## config.mk

```make
export PLATFORM = asap7
export DESIGN_NAME = keypad_scanner
export DESIGN_NICKNAME = d
export VERILOG_FILES = /design/src/rtl/keypad_scanner.sv
export SDC_FILE = /design/constraint.sdc
export NUM_CORES = 1
export LEC_CHECK = 0
export BUFFER_PORTS_ARGS = -buffer_cell BUFx3_ASAP7_75t_R
export CAP_MARGIN = 15
export CORE_MARGIN = 3
export CORE_UTILIZATION = 55
export CORNER = TC
export DETAILED_ROUTE_END_ITERATION = 6
export PLACE_DENSITY = 0.73
export SKIP_CTS_REPAIR_TIMING = 1
export SLEW_MARGIN = 10
export SYNTH_ARGS = -nofsm -noshare
export SYNTH_HDL_FRONTEND = slang
export SYNTH_SLANG_ARGS = --single-unit
```

## constraint.sdc

```tcl
# times in ps, capacitances in fF
create_clock -name clk -period 2130 [get_ports clk]
set_clock_uncertainty 20 [all_clocks]
set_input_delay 106.5 -clock clk [delete_from_list [all_inputs] [get_ports clk]]
set_output_delay 106.5 -clock clk [all_outputs]
set_load 3 [all_outputs]
```

## src/rtl/keypad_scanner.sv

```systemverilog
// 4x3 keypad matrix scanner: row sequencer, column capture, frame classification and debounce.
// Optional KEYPAD_GHOST_REJECT_EN: committed multi-key frames drive all outputs low.
module keypad_scanner #(
  parameter int unsigned SCAN_DIV       = 8,
  parameter int unsigned DEBOUNCE_SCANS = 4
) (
  input  logic       clk,
  input  logic       reset_n,
  input  logic [2:0] col_n,
  output logic [3:0] row_n,
  output logic [9:0] key,
  output logic       key_clr,
  output logic       key_hash
);

  localparam int unsigned DIV_W = (SCAN_DIV > 1) ? $clog2(SCAN_DIV) : 1;
  localparam int unsigned CNT_W = $clog2(DEBOUNCE_SCANS + 1);

  localparam logic [DIV_W-1:0] DIV_LAST = DIV_W'(SCAN_DIV - 1);
  localparam logic [CNT_W-1:0] CNT_SAT  = CNT_W'(DEBOUNCE_SCANS);
  localparam logic [CNT_W-1:0] CNT_ONE  = CNT_W'(1);

  localparam logic [1:0] CLS_NONE   = 2'd0;
  localparam logic [1:0] CLS_SINGLE = 2'd1;
  localparam logic [1:0] CLS_MULTI  = 2'd2;

  logic [2:0]       col_meta;
  logic [2:0]       col_sync;
  logic [DIV_W-1:0] div;
  logic [1:0]       row_idx;
  logic [11:0]      frame_map;
  logic [CNT_W-1:0] stable_cnt;
  logic [1:0]       prev_kind;
  logic [3:0]       prev_idx;

  logic             win_last_c;
  logic             frame_end_c;
  logic [1:0]       row_nxt_c;
  logic [11:0]      row_hits_c;
  logic [11:0]      frame_next_c;
  logic [3:0]       nbits_c;
  logic [3:0]       cls_idx_c;
  logic [1:0]       cls_kind_c;
  logic             same_c;
  logic [CNT_W-1:0] cnt_next_c;
  logic             commit_c;
  logic             decode_en_c;
  logic [9:0]       key_d_c;
  logic             clr_d_c;
  logic             hash_d_c;

  assign win_last_c  = (div == DIV_LAST);
  assign frame_end_c = win_last_c && (row_idx == 2'd3);
  assign row_nxt_c   = row_idx + 2'd1;

  // Accumulate the current row's pressed columns into the frame map
  always_comb begin
    row_hits_c = '0;
    case (row_idx)
      2'd0:    row_hits_c[2:0]  = ~col_sync;
      2'd1:    row_hits_c[5:3]  = ~col_sync;
      2'd2:    row_hits_c[8:6]  = ~col_sync;
      default: row_hits_c[11:9] = ~col_sync;
    endcase
    frame_next_c = frame_map | (win_last_c ? row_hits_c : 12'd0);
  end

  // Classify the frame; scanning downward leaves the lowest set index
  always_comb begin
    nbits_c   = '0;
    cls_idx_c = '0;
    for (int i = 11; i >= 0; i--) begin
      if (frame_next_c[i]) begin
        cls_idx_c = 4'(i);
        nbits_c   = nbits_c + 4'd1;
      end
    end
    if (nbits_c == 4'd0)      cls_kind_c = CLS_NONE;
    else if (nbits_c == 4'd1) cls_kind_c = CLS_SINGLE;
    else                      cls_kind_c = CLS_MULTI;
  end

  // Debounce: only SINGLE carries its key identity into the comparison
  always_comb begin
    same_c = (cls_kind_c == prev_kind) &&
             ((cls_kind_c != CLS_SINGLE) || (cls_idx_c == prev_idx));
    if (!same_c)                  cnt_next_c = CNT_ONE;
    else if (stable_cnt >= CNT_SAT) cnt_next_c = CNT_SAT;
    else                          cnt_next_c = CNT_W'(stable_cnt + CNT_ONE);
    commit_c = frame_end_c && (cnt_next_c == CNT_SAT);
  end

  always_comb begin
`ifdef KEYPAD_GHOST_REJECT_EN
    decode_en_c = (cls_kind_c == CLS_SINGLE);
`else
    decode_en_c = (cls_kind_c != CLS_NONE);
`endif
    key_d_c  = '0;
    clr_d_c  = 1'b0;
    hash_d_c = 1'b0;
    if (decode_en_c) begin
      // Index 0..8 are digits 1..9, 9 is '*', 10 is '0', 11 is '#'
      for (int d = 0; d < 9; d++) begin
        if (cls_idx_c == 4'(d)) key_d_c[d+1] = 1'b1;
      end
      if (cls_idx_c == 4'd9)  clr_d_c    = 1'b1;
      if (cls_idx_c == 4'd10) key_d_c[0] = 1'b1;
      if (cls_idx_c == 4'd11) hash_d_c   = 1'b1;
    end
  end

  // Synchronizer, row sequencer and frame map
  always_ff @(posedge clk or negedge reset_n) begin
    if (!reset_n) begin
      col_meta  <= 3'b111;
      col_sync  <= 3'b111;
      div       <= '0;
      row_idx   <= '0;
      row_n     <= 4'b1110;
      frame_map <= '0;
    end else begin
      col_meta  <= col_n;
      col_sync  <= col_meta;
      frame_map <= frame_end_c ? 12'd0 : frame_next_c;
      if (win_last_c) begin
        div     <= '0;
        row_idx <= row_nxt_c;
        row_n   <= ~(4'b0001 << row_nxt_c);
      end else begin
        div <= DIV_W'(div + 1'b1);
      end
    end
  end

  // Stable counter and committed outputs
  always_ff @(posedge clk or negedge reset_n) begin
    if (!reset_n) begin
      stable_cnt <= '0;
      prev_kind  <= CLS_NONE;
      prev_idx   <= '0;
      key        <= '0;
      key_clr    <= 1'b0;
      key_hash   <= 1'b0;
    end else if (frame_end_c) begin
      stable_cnt <= cnt_next_c;
      prev_kind  <= cls_kind_c;
      prev_idx   <= cls_idx_c;
      if (commit_c) begin
        key      <= key_d_c;
        key_clr  <= clr_d_c;
        key_hash <= hash_d_c;
      end
    end
  end

endmodule

```

; ---- Word level (Yosys, flattened, before mapping)
; Cells that the tools add are included.
[word_totals]
register_bits = 48
latch_bits = 0
ramBits = 0
mem_bits_ro = 0
inputBits = 5
out_inout_bits = 16
word_cells = 111
memories = 0
[op_classes]
add_sub_neg = 14
n_mul = 0
div = 0
order_cmp = 1
eq_ne = 20
shifts = 1
muxes = 50
bitwise_logic = 3
reduce_logical = 10
[ops]
columns = operator, count
row1 = $mux 4, 23
row2 = $add 4x1->4 const B, 11
row3 = $mux 12, 2
row4 = $mux 3, 7
row5 = $eq 4x3->1 const B, 4
row6 = $eq 4x4->1 const B, 4
row7 = $mux 1, 15
row8 = $or 12x12->12, 1
row9 = $mux 10, 1
row10 = $eq 4x1->1 const B, 2
row11 = $eq 4x2->1 const B, 2
row12 = $logic_not 4->1, 2
row13 = $add 3x1->3 const B, 2
row14 = $eq 3x3->1 const B, 2
row15 = $eq 2x2->1 const B, 2
row16 = $eq 4x4->1, 1
row17 = $mux 2, 2
row18 = $not 4->4, 1
row19 = $shl 1x2->4 const A, 1
row20 = $ge 3x3->1 const B, 1
row21 = $logic_and 1x1->1, 3
row22 = $not 3->3, 1
row23 = $reduce_or 3->1, 1
row24 = $add 2x1->2 const B, 1
row25 = 7 further kinds, 7

; ---- Logic depth before layout (Yosys ltp)
; Gate-level depths: netlist of the first run.
[logic_depth]
word_depth = 38
ltp_mapped = 18

; ---- Worst setup path before layout of the first run
; Ideal clock, no wire load.
[synth_path]
kind = register to register
startpoint = register div[0]
endpoint = register stable_cnt[2]
setup_ps = 27.9
arrival_ps = 679.5
required_ps = 2082.1
path_slack_ps = 1402.6
stages_incl_launch_ff = 19
n_path_buf = 2
cell_sequence = DFFASRHQNx1 BUFx6f OR5x2 OAI21x1 XNOR2x2 XNOR2x1 NOR2x1 FAx1 AND2x2 AOI21x1 OA211x2 AND4x1 AO221x2 XNOR2x2 XOR2x2 OA33x2 OR3x1 BUFx6f OAI21x1
[synth_via]
elab_chain_len = 33
word_cells_on_any_way = 49
classes_between = 11 x add/sub / 5 x eq/ne / 28 x mux / 1 x bitwise / 4 x reduce/logical
[synth_rtl]
columns = item, line_no
row1 = start: declaration, 29  ; logic [DIV_W-1:0] div;
row2 = start signal: assignment, 131  ; div <= DIV_W'(div + 1'b1);
row3 = $eq 3x3->1 *, 52  ; assign win_last_c = (div == DIV_LAST);
row4 = $mux 12, 65  ; frame_next_c = frame_map | (win_last_c ? row_hits_c : 12'd0);
row5 = $or 12x12->12, 65
row6 = $mux 1, 73  ; if (frame_next_c[i]) begin
row7 = $add 4x1->4, 75  ; nbits_c = nbits_c + 4'd1;
row8 = $mux 4, 73
row9 = $add 4x1->4, 75
row10 = $mux 4, 73
row11 = [... 17 more ...], n/a
row12 = $mux 4, 73
row13 = $eq 4x1->1, 79  ; else if (nbits_c == 4'd1) cls_kind_c = CLS_SINGLE;
row14 = $mux 2, 79
row15 = $mux 2, 78  ; if (nbits_c == 4'd0) cls_kind_c = CLS_NONE;
row16 = $ne 2x1->1, 86  ; ((cls_kind_c != CLS_SINGLE) || (cls_idx_c == prev_idx));
row17 = $logic_or 1x1->1, 86
row18 = $logic_and 1x1->1, 85  ; same_c = (cls_kind_c == prev_kind) &&
row19 = $mux 3, 87  ; if (!same_c) cnt_next_c = CNT_ONE;
row20 = end signal: assignment, 146  ; stable_cnt <= cnt_next_c;
row21 = end: declaration, 32  ; logic [CNT_W-1:0] stable_cnt;
; Every way passes the cells marked *; elsewhere a longest branch is shown, timed or not.
; A chain may end at the register's enable or synchronous reset.

; ---- Final worst setup path of the first run
[layout_path]
startpoint = register div[0]
endpoint = register key_clr
[layout_via]
elab_chain_len = 36
word_cells_on_any_way = 56
classes_between = 11 x add/sub / 7 x eq/ne / 30 x mux / 1 x bitwise / 7 x reduce/logical
[layout_rtl]
columns = item, line_no
row1 = $eq 3x3->1 *, 52
row2 = $mux 12, 65
row3 = $or 12x12->12, 65
row4 = $mux 1, 73
row5 = $add 4x1->4, 75
row6 = $mux 4, 73
row7 = $add 4x1->4, 75
row8 = $mux 4, 73
row9 = [... 20 more ...], n/a
row10 = $mux 2, 78
row11 = $ne 2x1->1, 86
row12 = $logic_or 1x1->1, 86
row13 = $logic_and 1x1->1, 85
row14 = $mux 3, 87
row15 = $eq 3x3->1, 90  ; commit_c = frame_end_c && (cnt_next_c == CNT_SAT);
row16 = $logic_and 1x1->1, 90
row17 = $reduce_and 2->1 (no source line), n/a
row18 = end signal: assignment, 151  ; key_clr <= clr_d_c;
row19 = end: declaration, 12  ; output logic key_clr,
; Marked as above.

==> out/results.env, run 1 <==
CLKSINKCOUNT=48
TIMING.FINAL.SETUP_VIOLATIONS=0
GRT_REMAINING_OVERFLOW=0
ROUTABILITYCONGESTION=0.558
DRT_ITER0_DRC=28
WORST_SLEW_PIN_SLEW_PS=161
R2R_SETUP_SLACK_PS=1291
WORST_SETUP_HOLD_PATH_CLK_SLEW_PS=45
YS_ASYNC_SR_FRACTION_PCT=100
CLOCK_INSERTION_DELAY_AT_THE_LATER_PIN_OF_THE_SKEW_REPORT_PS=59
PATH_DELAY_FAMILY='simple AND/OR/NAND/NOR gates'
TIMING.CRITICAL_PATH.SLOWEST_STAGE_CELL='OR5x2'
DETAILEDPLACEMENTHPWL_UM=678
P_LEAK_nW=42.0
TOTAL_POWER_PER_UNIT_CELL_AREA_nW_PER_UM2=808
SYNTH_MOST_COMMON_CELL='DFFASRHQNx1'
GRT_PASS1_VIAS=2862
ROUTE.M3.WL_UM=459
TIMING.FMAX_GHz=1.19
REQUIRED_PS=2149
FINAL_LAYOUT_SIZE_SUFFIX_GT1_SHARE_PCT=31.2
FINAL_ANTENNA_NET_COUNT=0
STATUS='completed'
DRV_SLEW=0
PROPORTION_OF_NETLIST_AREA_HELD_BY_THE_LARGEST_AREA_CONTRIBUTOR_PCT=38.6
WORST_SETUP_PATH_START_KIND='register'
CRITICAL_PATH.ENDPOINT_TYPE='register'
HOLD_VIOL_FINAL=0
COREAREA_UM2=82.3
FP.DIEH_UM=15.3
ROUTE.DETAILED.VIAS_PER_INST=6.71
FLOORPLAN.ROWS=33
HTREE_NUM_LEVELS=2
WORST_IR_DROP_VDD_V=0.000282
POST_LAYOUT_NONFILLER_INSTANCES=463
GRT_START_MAX_NET_PINS=49
M4WIRELENGTH_UM=64
SYNTH_SEQ_CELLS=48
FINAL_PERIOD_MINUS_WORST_SETUP_SLACK_PS=839
FINAL_WL_UM=837
SYNTH.AREA.TOP_CELLS='DFFASRHQNx1 39%, AND2x2 5.7%, XNOR2x2 5.4%'
WORSTPATHMAXFANOUT=22
DRT-M2-WL_UM=301
GRT_UTIL_ALL_LAYERS_PCT=4.50
CTS_ROOT_BUFFER='BUFx2'
CLOCKBUFFERDEPTH=2
SYN-MEAN-INSTANCE-AREA_UM2=0.142
FINISH.NET_COUNT=402
SETUP_TOTAL_NEGATIVE_SLACK_PS=0
FINAL_DESIGN_AREA_NO_FILL_UM2=52.7
YOSYSWARNINGCOUNT=1
DR_TOTAL_VIAS=3107
REMAINING_DRC_ERRORS=0
MAX_SLEW_MARGIN_PCT=49.7
SYNTH.YOSYS.SEQ_AREA_SHARE_PCT=38.6
RSZ0062_AT_GRT='no'
START_UTIL_PCT=57.3
POSTPLACECELLAREA_UM2=52.0
POST_SYNTH_TOP_AREA_CELL='DFFASRHQNx1'
LAYOUT.FILLER_CELLS=450
SYNTHTOPCELLSBYCOUNT='48 x DFFASRHQNx1, 38 x INVx1, 31 x AND2x2'
SYNTHESIS.INSTANCES=331
SYNTH.LIB_CELLS_USED.DISTINCT=42
PLACEDCELLCOUNT=455
INSERTEDDIODECOUNT=0
TRITONCTS.NUM_BUFFERS=5
TRITONCTS='done'
HOLDCRITPATHCLASS='input port to register'
GRT_FIRST_PASS_WIRELENGTH_UM=1390
POST_DRT_WL_PER_CELL_UM=1.81
CP_NUM_BUF_INV=0
FINAL.SETUP.WORST_SLACK_PS=1291
TOTAL_DIE_AREA_UM2=233
FLOW.AREA_GROWTH_FROM_SYNTHESIS_PCT=11.7
DRT_PASS1_ITERATIONS=3
BOUNDARYPINS=21
CAP_VIOL_MAX_COUNT=0
CPPEAKSTAGEDELAY_PS=104
IO_BUFFERS=20
FLOORPLAN.DIE.WIDTH_UM=15.3
WORSTPATHCELLLIST='OR5x2 -> OAI21x1 -> XNOR2x2 -> XNOR2x1 -> NOR2x1 -> FAx1 -> AND2x2 -> AOI21x1 -> OA211x2 -> AND4x1 -> AO221x2 -> XNOR2x2 -> XOR2x2 -> OA33x2 -> OR3x1 -> OAI21x1'
TIMING.FINAL.CRIT_SHARE_PCT=39.4
SYNTH_CELL_AREA_UM2=47.2
PLACE_WORST_SETUP_SLACK_PS=1301
WORST-SETUP-PATH-TYPE='register to register'
POSTSYNTH.TOPFLOPCELL='DFFASRHQNx1'
LAYOUT.CORE_UTILIZATION_PCT=64.0
CP.ARRIVAL_PS=858
## final cells by class
class | count | area, um^2 | share of cell area (%)
multi-input combinational | 235 | 26.3 | 50.0
sequential | 48 | 18.2 | 34.5
tie | 48 | 2.10 | 3.99
tap | 66 | 1.92 | 3.65
timing repair buffer | 20 | 1.75 | 3.32
clock inverter | 2 | 0.175 | 0.332
clock buffer | 6 | 0.539 | 1.02
inverter | 38 | 1.66 | 3.16
## metrics by stage
step                      hold slack (ps)  power (mW)
after floorplan                      26.6      0.0284
after global placement               26.7      0.0299
after detailed placement             27.5      0.0299
after CTS                            17.1      0.0427
after global routing                 11.5      0.0443
final                                17.6      0.0426
## final timing paths
path	from	endpoint	cells after the start
setup / recovery	div[0]$_DFF_PN0_	key_clr$_DFFE_PN0P_	16
hold / removal	col_n[2]	col_meta[2]$_DFF_PN1_	1
setup reg to reg	div[0]$_DFF_PN0_	key_clr$_DFFE_PN0P_	16
hold reg to reg	col_meta[1]$_DFF_PN1_	col_sync[1]$_DFF_PN1_	1
max in group asynchronous	reset_n	row_n[3]$_DFFE_PN1P_	1
min in group asynchronous	reset_n	key[7]$_DFFE_PN0P_	1
## worst register-to-register path, stage delays in order, from the launching register on
cell and delay [ps]:
DFFASRHQNx1 95, OR5x2 104, OAI21x1 41, XNOR2x2 52, XNOR2x1 35, NOR2x1 22
FAx1 90, AND2x2 44, AOI21x1 12, OA211x2 31, AND4x1 37, AO221x2 30
XNOR2x2 45, XOR2x2 29, OA33x2 45, OR3x1 63, OAI21x1 24
## sequential cells by signal, summed over array words and instances, names as in the netlist, 3 cells and up
register	cells
col_meta	3
col_sync	3
div	3
frame_map	12
key	10
prev_idx	4
row_n	4
stable_cnt	3
## placed cells by master, fill, tap and decap left out, drive strengths merged, types with 2 or more instances in the layout
cell       count
XOR2           7
AND3          11
TIEHI         48
NOR2          13
BUF           26
OA211          5
NAND2         23
AND2          31
OR4           14
INV           40
AO211          4
AND4          12
DFFASRHQN     48
AO21          12
AO31           3
XNOR2         18
OA21          20
AOI22          3
NOR3           2
OR2            3
AO32           4
AOI21         17
OAI21          9
OR3           12
OR5            2
## cells by family (layout without fill, tap and decap cells)
group           count (synthesis)  after routing  synth area share, %
compound gates                 83             83                 21.9
xor+xnor                       25             25                 8.56
fa+ha+maj                       2              2                0.711
buf+inv                        47             66                 5.50
flops                          48             48                 38.6
other cells                     1             48               0.0927
simple gates                  125            125                 24.7
## report_power, final
group	internal [mW]	switching (mW)	total, mW
Clock	0.00449	0.00881	0.0133
Combinational	0.00429	0.00573	0.0101
Sequential	0.0184	0.000859	0.0192
## per-layer routing
metal	share of wire [%]	global-route usage [%]	up-vias
M7	0	0	-
M6	0	0	0
M5	1.4	0.779	0
M4	7.6	1.46	18
M3	55	10.0	152
M2	36	9.28	1712
M1	-	-	1225
No activity file was read; power rests on OpenSTA's default activity.
==> inputs of run 2 (changes only) <==
ABC_AREA = 1   (was not set)
PLACE_DENSITY = 0.76   (was 0.73)
clock period = 680 ps   (was 2130 ps; I/O delays follow)
==> out/results.env, run 2 <==
STATUS='complete, but fails checks'
VIOLATIONS='negative setup slack'
P_LEAK_nW=59.5  # +42%
FP.DIEH_UM=15.8  # +3.7%
SYN-MEAN-INSTANCE-AREA_UM2=0.133  # -6.4%
FLOORPLAN.DIE.WIDTH_UM=15.8  # +3.7%
PLACEDCELLCOUNT=565  # +24%
CP_NUM_BUF_INV=4  # +4
PATH_DELAY_FAMILY='simple AND/OR/NAND/NOR gates'
WORST_SLEW_PIN_SLEW_PS=195  # +34.4 ps
TRITONCTS.NUM_BUFFERS=5  # unchanged
START_UTIL_PCT=57.4  # +0.12 points
INSERTEDDIODECOUNT=0  # unchanged
POST_DRT_WL_PER_CELL_UM=1.58  # -12%
BOUNDARYPINS=21  # unchanged
FINAL_ANTENNA_NET_COUNT=0  # unchanged
PROPORTION_OF_NETLIST_AREA_HELD_BY_THE_LARGEST_AREA_CONTRIBUTOR_PCT=34.3  # -4.3 points
FINAL_HOLD_SLACK_PS=3.73  # -13.9 ps
SYNTH-XOR-AREA-SHARE_PCT=3.63  # -4.9 points
POSTSYNTH.TOPFLOPCELL='DFFASRHQNx1'
DETAILEDPLACEMENTHPWL_UM=736  # +8.6%
HOLDCRITPATHCLASS='input port to async pin'
PLACE_WORST_SETUP_SLACK_PS=-6.69  # -1308 ps
SYNTH.LIB_CELLS_USED.DISTINCT=32  # -24%
TIMING.FMAX_GHz=1.45  # +21%
TIMING.CRITICAL_PATH.SLOWEST_STAGE_CELL='DFFASRHQNx1'
SYNTH_CELL_AREA_UM2=53.1  # +12%
SYNTH.AREA.TOP_CELLS='DFFASRHQNx1 34%, AOI21x1 13%, OAI21x1 11%'
CLOCK_INSERTION_DELAY_AT_THE_LATER_PIN_OF_THE_SKEW_REPORT_PS=57  # -2 ps
CPPEAKSTAGEDELAY_PS=77  # -26 ps
LAYOUT.CORE_UTILIZATION_PCT=70.7  # +6.7 points
ROUTABILITYCONGESTION=0.541  # -2.9%
DRV_SLEW=0  # unchanged
PATH_DEPTH=21  # +5
GRT_REMAINING_OVERFLOW=0  # unchanged
MAX_SLEW_MARGIN_PCT=38.9  # -11 points
CTS_ROOT_BUFFER='BUFx2'
SYNTHTOPCELLSBYCOUNT='58 x AOI21x1, 58 x INVx1, 48 x DFFASRHQNx1, 48 x OAI21x1, 43 x NOR2x1'
DRT_ITER0_DRC=101  # +260%
SYNTH_COMPOUND_AREA_SHARE_PCT=28.8  # +7.0 points
FLOORPLAN.ROWS=35  # +6.1%
TIMING.CRITICAL_PATH.TO='key[3]$_DFFE_PN0P_'
LAYOUT.CELLS.MOST_COMMON='BUFx3'
YOSYSWARNINGCOUNT=1  # unchanged
FLOW.AREA_GROWTH_FROM_SYNTHESIS_PCT=23.1
HTREE_NUM_LEVELS=2  # unchanged
FINAL.SETUP.WORST_SLACK_PS=-11.8  # -1303 ps
CP.ARRIVAL_PS=710  # -147 ps
SYNTHESIS.INSTANCES=398  # +20%
POST_SYNTH_TOP_AREA_CELL='DFFASRHQNx1'
REGISTERS.TOP_BY_FF_COUNT='frame_map'
GRT_START_MAX_NET_PINS=49  # unchanged
REMAINING_DRC_ERRORS=0  # unchanged
CAP_VIOL_MAX_COUNT=0  # unchanged
WORST_IR_DROP_VDD_V=0.00136  # +380%
CRITICAL_PATH.ENDPOINT_TYPE='register'
RSZ0062_AT_GRT='yes'
DR_TOTAL_VIAS=3721  # +20%
WORSTPATHMAXFANOUT=7  # -68%
HOLD_VIOL_FINAL=0  # unchanged
TRITONCTS='done'
YS_ASYNC_SR_FRACTION_PCT=100  # unchanged
COMBINATIONAL_FAMILY_WITH_THE_MOST_AREA_AFTER_SYNTHESIS='compound AO/OA/AOI/OAI gates'
SYNTH-ADDER-AREA-SHARE_PCT=0.385  # -0.33 points
WORST_SETUP_PATH_START_KIND='register'
IO_BUFFERS=20  # unchanged
CLKSINKCOUNT=48  # unchanged
REPORT.POWER.TOTAL_mW=0.151  # +250%
REQUIRED_PS=699  # -1450 ps
SYNTH_SEQ_CELLS=48  # unchanged
FINISH.NET_COUNT=538  # +34%
GRT_PASS1_VIAS=3405  # +19%
DRT_PASS1_ITERATIONS=2  # -1
R2R_SETUP_SLACK_PS=-12  # -1303 ps
FINAL_WL_UM=954  # +14%
COREAREA_UM2=92.4  # +12%
CRITICAL_PATH.REG2REG.ENDPOINT='key[3]$_DFFE_PN0P_'
REG2REG_FROM='div[0]$_DFF_PN0_'
SETUP_TOTAL_NEGATIVE_SLACK_PS=-77.3  # -77.3 ps
TOTAL_POWER_PER_UNIT_CELL_AREA_nW_PER_UM2=2300  # +190%
TOTAL_DIE_AREA_UM2=250  # +7.5%
CLOCKBUFFERDEPTH=2  # unchanged
POST_LAYOUT_NONFILLER_INSTANCES=603  # +30%
LAYOUT_TOP_REGISTERS='frame_map (12), key (10)'
WORST_SETUP_HOLD_PATH_CLK_SLEW_PS=43  # -2 ps
WORSTPATHCELLLIST='BUFx3 -> NOR3x2 -> NAND2x2 -> OAI21x1 -> BUFx3 -> OAI21x1 -> AOI21x1 -> FAx1 -> BUFx3 -> NOR2x2 -> AOI21x1 -> INVx1 -> XOR2x2 -> XOR2x2 -> NAND2x2 -> NOR2x2 -> NAND3x1 -> AOI21x1 -> NAND3x2 -> NOR2x1 -> NOR2x2'
FINAL_DESIGN_AREA_NO_FILL_UM2=65.3  # +24%
TIMING.REG2REG.WORST_PATH_DEPTH=21  # +5
SYNTH-SIMPLE-AREA-SHARE_PCT=24.5  # -0.19 points
ROUTE.DETAILED.VIAS_PER_INST=6.17  # -8.0%
LAYOUT_COMMON_CELLS='73 x BUFx3, 58 x INVx1, 58 x AOI21x1'
WORST-SETUP-PATH-TYPE='register to register'
LARGEST_REG_FLOPS=12  # unchanged
WORST_SETUP_PATH_STARTPOINT='div[0]$_DFF_PN0_'
GRT_FIRST_PASS_WIRELENGTH_UM=1560  # +12%
TIMING.FINAL.CRIT_SHARE_PCT=102  # +62 points
GRT_UTIL_ALL_LAYERS_PCT=4.54  # +0.031 points
POSTPLACECELLAREA_UM2=61.5  # +18%
FINAL_LAYOUT_SIZE_SUFFIX_GT1_SHARE_PCT=30.6  # -0.65 points
SYNTH.YOSYS.SEQ_AREA_SHARE_PCT=34.3  # -4.3 points
FINAL_PERIOD_MINUS_WORST_SETUP_SLACK_PS=692  # -147 ps
TIMING.FINAL.SETUP_VIOLATIONS=9  # +9
run 2: cell types whose count changed in the layout (fill, tap and decap cells not counted), moves of 11 or more:
cell     change
AND2x2      -23
AND4x1      -11
AOI21x1     +41
BUFx2       +16
BUFx3       +53
INVx1       +20
NOR2x1      +29
NOR2x2      +14
OAI21x1     +39
OR4x1       -14
XNOR2x2     -14
run 2: logic make-up after synthesis:
group / after synthesis
AOI/OAI and AO/OA: 135
and+or+nand+nor: 124
buffers and inverters: 77
DFF: 48
xor gates and xnor gates: 12
adders and majority gates: 1
other: 1
run 2: where the power goes:
part	leakage, nW	internal, mW	total [mW]	switching, mW
clock	1.19	0.0247	0.0505	0.0258
sequential	7.76	0.0586	0.0605	0.00191
combinational	50.5	0.0152	0.0395	0.0243
total	59.5	0.0985	0.151	0.0520
run 2: layout make-up:
class,count,area [um^2]
Inverter,62,2.78
Sequential cell,48,18.2
Multi-Input combinational cell,273,31.0
Fill cell,479,27.0
Tap cell,70,2.04
Clock buffer,8,0.948
Tie cell,48,2.10
Timing Repair Buffer,94,8.28
run 2: worst min-delay path by stage:
stage,start,to,slack [ps],cells after the start
after global routing,reset_n,stable_cnt[0]$_DFFE_PN0P_,3,4
after global placement,col_n[0],col_meta[0]$_DFF_PN1_,18,1
after CTS,col_n[1],col_meta[1]$_DFF_PN1_,-53,1
after detailed placement,col_n[1],col_meta[1]$_DFF_PN1_,18,1
after floorplan,reset_n,col_meta[0]$_DFF_PN1_,-13,0
final,reset_n,stable_cnt[1]$_DFFE_PN0P_,4,4
run 2: metal layers:
layer  GRT usage [%]  routed length [um]  vias up
M7                 0                   0        -
M2              9.80                 330     2065
M4              1.34                  73       13
M3              10.1                 545      137
M1                 -                   -     1506
M6                 0                   0        0
M5             0.481                   5        0
run 2: worst register-to-register path, stage delays in order (launching register included):
cell	delay, ps
DFFASRHQNx1	77
BUFx3	30
NOR3x2	24
NAND2x2	14
OAI21x1	20
BUFx3	27
OAI21x1	23
AOI21x1	36
FAx1	63
BUFx3	31
NOR2x2	13
AOI21x1	27
INVx1	15
XOR2x2	40
XOR2x2	33
NAND2x2	15
NOR2x2	18
NAND3x1	26
AOI21x1	29
NAND3x2	43
NOR2x1	36
NOR2x2	13
==> inputs of run 3 (changes only) <==
PLACE_DENSITY = 0.73   (was 0.76)
clock period = 830 ps   (was 680 ps; I/O delays follow)
==> out/results.env, run 3 (same netlist as run 2, synthesis figures left out) <==
STATUS='completed'
COREAREA_UM2=92.4  # unchanged
DRV_SLEW=0  # unchanged
COMBINED_AREA_OF_THE_MULTI_INPUT_LOGIC_CELLS_UM2=30.4  # -1.7%
TRITONCTS='done'
WORST_IR_DROP_VDD_V=0.000716  # -47%
RSZ0062_AT_GRT='no'
P_LEAK_nW=47.2  # -21%
DRT_PASS1_ITERATIONS=3  # +1
DRT_ITER0_DRC=60  # -41%
REMAINING_DRC_ERRORS=0  # unchanged
HOLD_VIOL_FINAL=0  # unchanged
GRT_START_MAX_NET_PINS=49  # unchanged
PLACE_WORST_SETUP_SLACK_PS=95.7  # +102 ps
TOTAL_DIE_AREA_UM2=250  # unchanged
PLACEDCELLCOUNT=523  # -7.4%
GRT_PASS1_VIAS=3262  # -4.2%
GRT_REMAINING_OVERFLOW=0  # unchanged
FP.DIEH_UM=15.8  # unchanged
REQUIRED_PS=850  # +151 ps
TIMING.REG2REG.WORST_PATH_DEPTH=21  # unchanged
LAYOUT_COMMON_CELLS='58 x INVx1, 58 x AOI21x1, 48 x OAI21x1, 48 x DFFASRHQNx1, 48 x TIEHIx1'
START_UTIL_PCT=57.4  # unchanged
GRTUSAGEM2_PCT=9.69  # -0.11 points
FLOW.AREA_GROWTH_FROM_SYNTHESIS_PCT=11.8
TIMING.FINAL.SETUP_VIOLATIONS=0  # -9
CLKSINKCOUNT=48  # unchanged
WORST_SETUP_PATH_START_KIND='register'
CLOCK_INSERTION_DELAY_AT_THE_LATER_PIN_OF_THE_SKEW_REPORT_PS=57  # about the same
FLOORPLAN.ROWS=35  # unchanged
ROUTABILITYCONGESTION=0.534  # -1.3%
CAP_VIOL_MAX_COUNT=0  # unchanged
GLOBALROUTEM3UTIL_PCT=9.38  # -0.69 points
HTREE_NUM_LEVELS=2  # unchanged
CLOCKBUFFERDEPTH=2  # unchanged
FINISH.NET_COUNT=479  # -11%
WORST-SETUP-PATH-TYPE='register to register'
M4WIRELENGTH_UM=58  # -21%
FINAL_LAYOUT_SIZE_SUFFIX_GT1_SHARE_PCT=21.3  # -9.3 points
SETUP_TOTAL_NEGATIVE_SLACK_PS=0  # +77.3 ps
POST_DRT_WL_PER_CELL_UM=1.59  # +0.39%
TRITONCTS.NUM_BUFFERS=5  # unchanged
FINAL_WL_UM=864  # -9.4%
CRITICAL_PATH.REG2REG.ENDPOINT='key[1]$_DFFE_PN0P_'
R2R_SETUP_SLACK_PS=88  # +100 ps
CTS_ROOT_BUFFER='BUFx2'
LAYOUT.FILLER_CELLS=501  # +4.6%
DR_TOTAL_VIAS=3421  # -8.1%
ROUTE.DETAILED.VIAS_PER_INST=6.29  # +1.9%
FINAL_ANTENNA_NET_COUNT=0  # unchanged
REPORT.POWER.TOTAL_mW=0.113  # -25%
POST_LAYOUT_NONFILLER_INSTANCES=544  # -9.8%
HOLD_CRIT_ENDPOINT='col_meta[0]$_DFF_PN1_'
BOUNDARYPINS=21  # unchanged
TIMING.FMAX_GHz=1.35  # -6.8%
FINAL_HOLD_SLACK_PS=6.01  # +2.28 ps
TOTAL_POWER_PER_UNIT_CELL_AREA_nW_PER_UM2=1910  # -17%
WORSTPATHMAXFANOUT=13  # +6
MIN_FROM='col_n[0]'
WORST_SLEW_PIN_SLEW_PS=205  # +9.69 ps
ROUTE.M3.WL_UM=465  # -15%
DRT-M2-WL_UM=331  # +0.30%
BUSIEST_LAYER='M2'
FLOORPLAN.DIE.WIDTH_UM=15.8  # unchanged
CRITICAL_PATH.ENDPOINT_TYPE='register'
HOLDCRITPATHCLASS='input port to register'
TIMING.FINAL.CRIT_SHARE_PCT=89.4  # -12 points
CP.ARRIVAL_PS=762  # +51 ps
LARGEST_REG_FLOPS=12  # unchanged
GRT_UTIL_ALL_LAYERS_PCT=4.34  # -0.19 points
SEQ_CELL_AREA_UM2=18.2  # unchanged
GLOBALROUTEM4UTIL_PCT=1.28  # -0.063 points
REGISTERS.TOP_BY_FF_COUNT='frame_map'
FINAL_PERIOD_MINUS_WORST_SETUP_SLACK_PS=742  # +50.1 ps
MAX_SLEW_MARGIN_PCT=35.9  # -3.0 points
FINAL.SETUP.WORST_SLACK_PS=88.1  # +99.9 ps
GRT_FIRST_PASS_WIRELENGTH_UM=1500  # -3.8%
LAYOUT_TOP_REGISTERS='frame_map (12), key (10)'
REG2REG_FROM='div[0]$_DFF_PN0_'
DETAILEDPLACEMENTHPWL_UM=709  # -3.6%
IO_BUFFERS=20  # unchanged
INSERTEDDIODECOUNT=0  # unchanged
MIN_PATH_CELLS=4
WORST_SETUP_HOLD_PATH_CLK_SLEW_PS=42  # about the same
[run 3: per-layer routing]
metal  up-vias  part of all wire, %
M1        1388                    -
M4          15                  6.7
M6           0                    0
M5           0                 0.93
M7           -                    0
M3         130                   54
M2        1888                   38
[run 3: how the worst max path moves through the flow]
| stage | slack, ps | cells past startpoint | from | end |
|---|---|---|---|---|
| floorplan | 122 | 24 | div[0]$_DFF_PN0_ | key[1]$_DFFE_PN0P_ |
| global placement | 103 | 21 | div[0]$_DFF_PN0_ | key[5]$_DFFE_PN0P_ |
| detailed placement | 96 | 21 | div[0]$_DFF_PN0_ | key[1]$_DFFE_PN0P_ |
| CTS | 90 | 21 | div[0]$_DFF_PN0_ | key[1]$_DFFE_PN0P_ |
| global route | 50 | 22 | row_idx[1]$_DFFE_PN0P_ | key[1]$_DFFE_PN0P_ |
| finish | 88 | 21 | div[0]$_DFF_PN0_ | key[1]$_DFFE_PN0P_ |
[run 3: worst max-delay path, cell delays in order (launching register included)]
cell         delay, ps
DFFASRHQNx1         90
NOR3x2              45
AND3x2              44
AOI21x1             37
INVx3               31
NAND3x1             18
AOI21x1             30
FAx1                64
BUFx3               31
NOR2x2              14
AOI21x1             22
INVx1               18
XOR2x2              33
NOR2x1              20
OAI21x1             21
AOI21x1             17
NOR2x1              21
NAND3x1             26
AOI21x1             20
NAND3x2             42
NOR2x1              35
NOR2x2              14
[run 3: area by class of cell]
| type | instances | area share, % |
|---|---|---|
| Multi-Input combinational cell | 272 | 51.3 |
| Sequential cell | 48 | 30.7 |
| Timing Repair Buffer | 36 | 4.99 |
| Inverter | 62 | 4.70 |
| Tie cell | 48 | 3.54 |
| Tap cell | 70 | 3.44 |
| Clock buffer | 7 | 1.20 |
| Clock inverter | 1 | 0.123 |
[run 3: power by group]
group,switching [mW],internal (mW),total (mW)
logic,0.0182,0.00950,0.0278
registers,0.00150,0.0480,0.0495
clock network,0.0211,0.0147,0.0358
total,0.0408,0.0722,0.113
[run 3: through the flow]
stage | area [um^2] | util, %
floorplan | 55.1 | -
global placement | 57.6 | 62.3
detailed placement | 57.6 | 62.3
CTS | 58.3 | 63.2
global route | 59.3 | 64.2
finish | 59.3 | 64.2
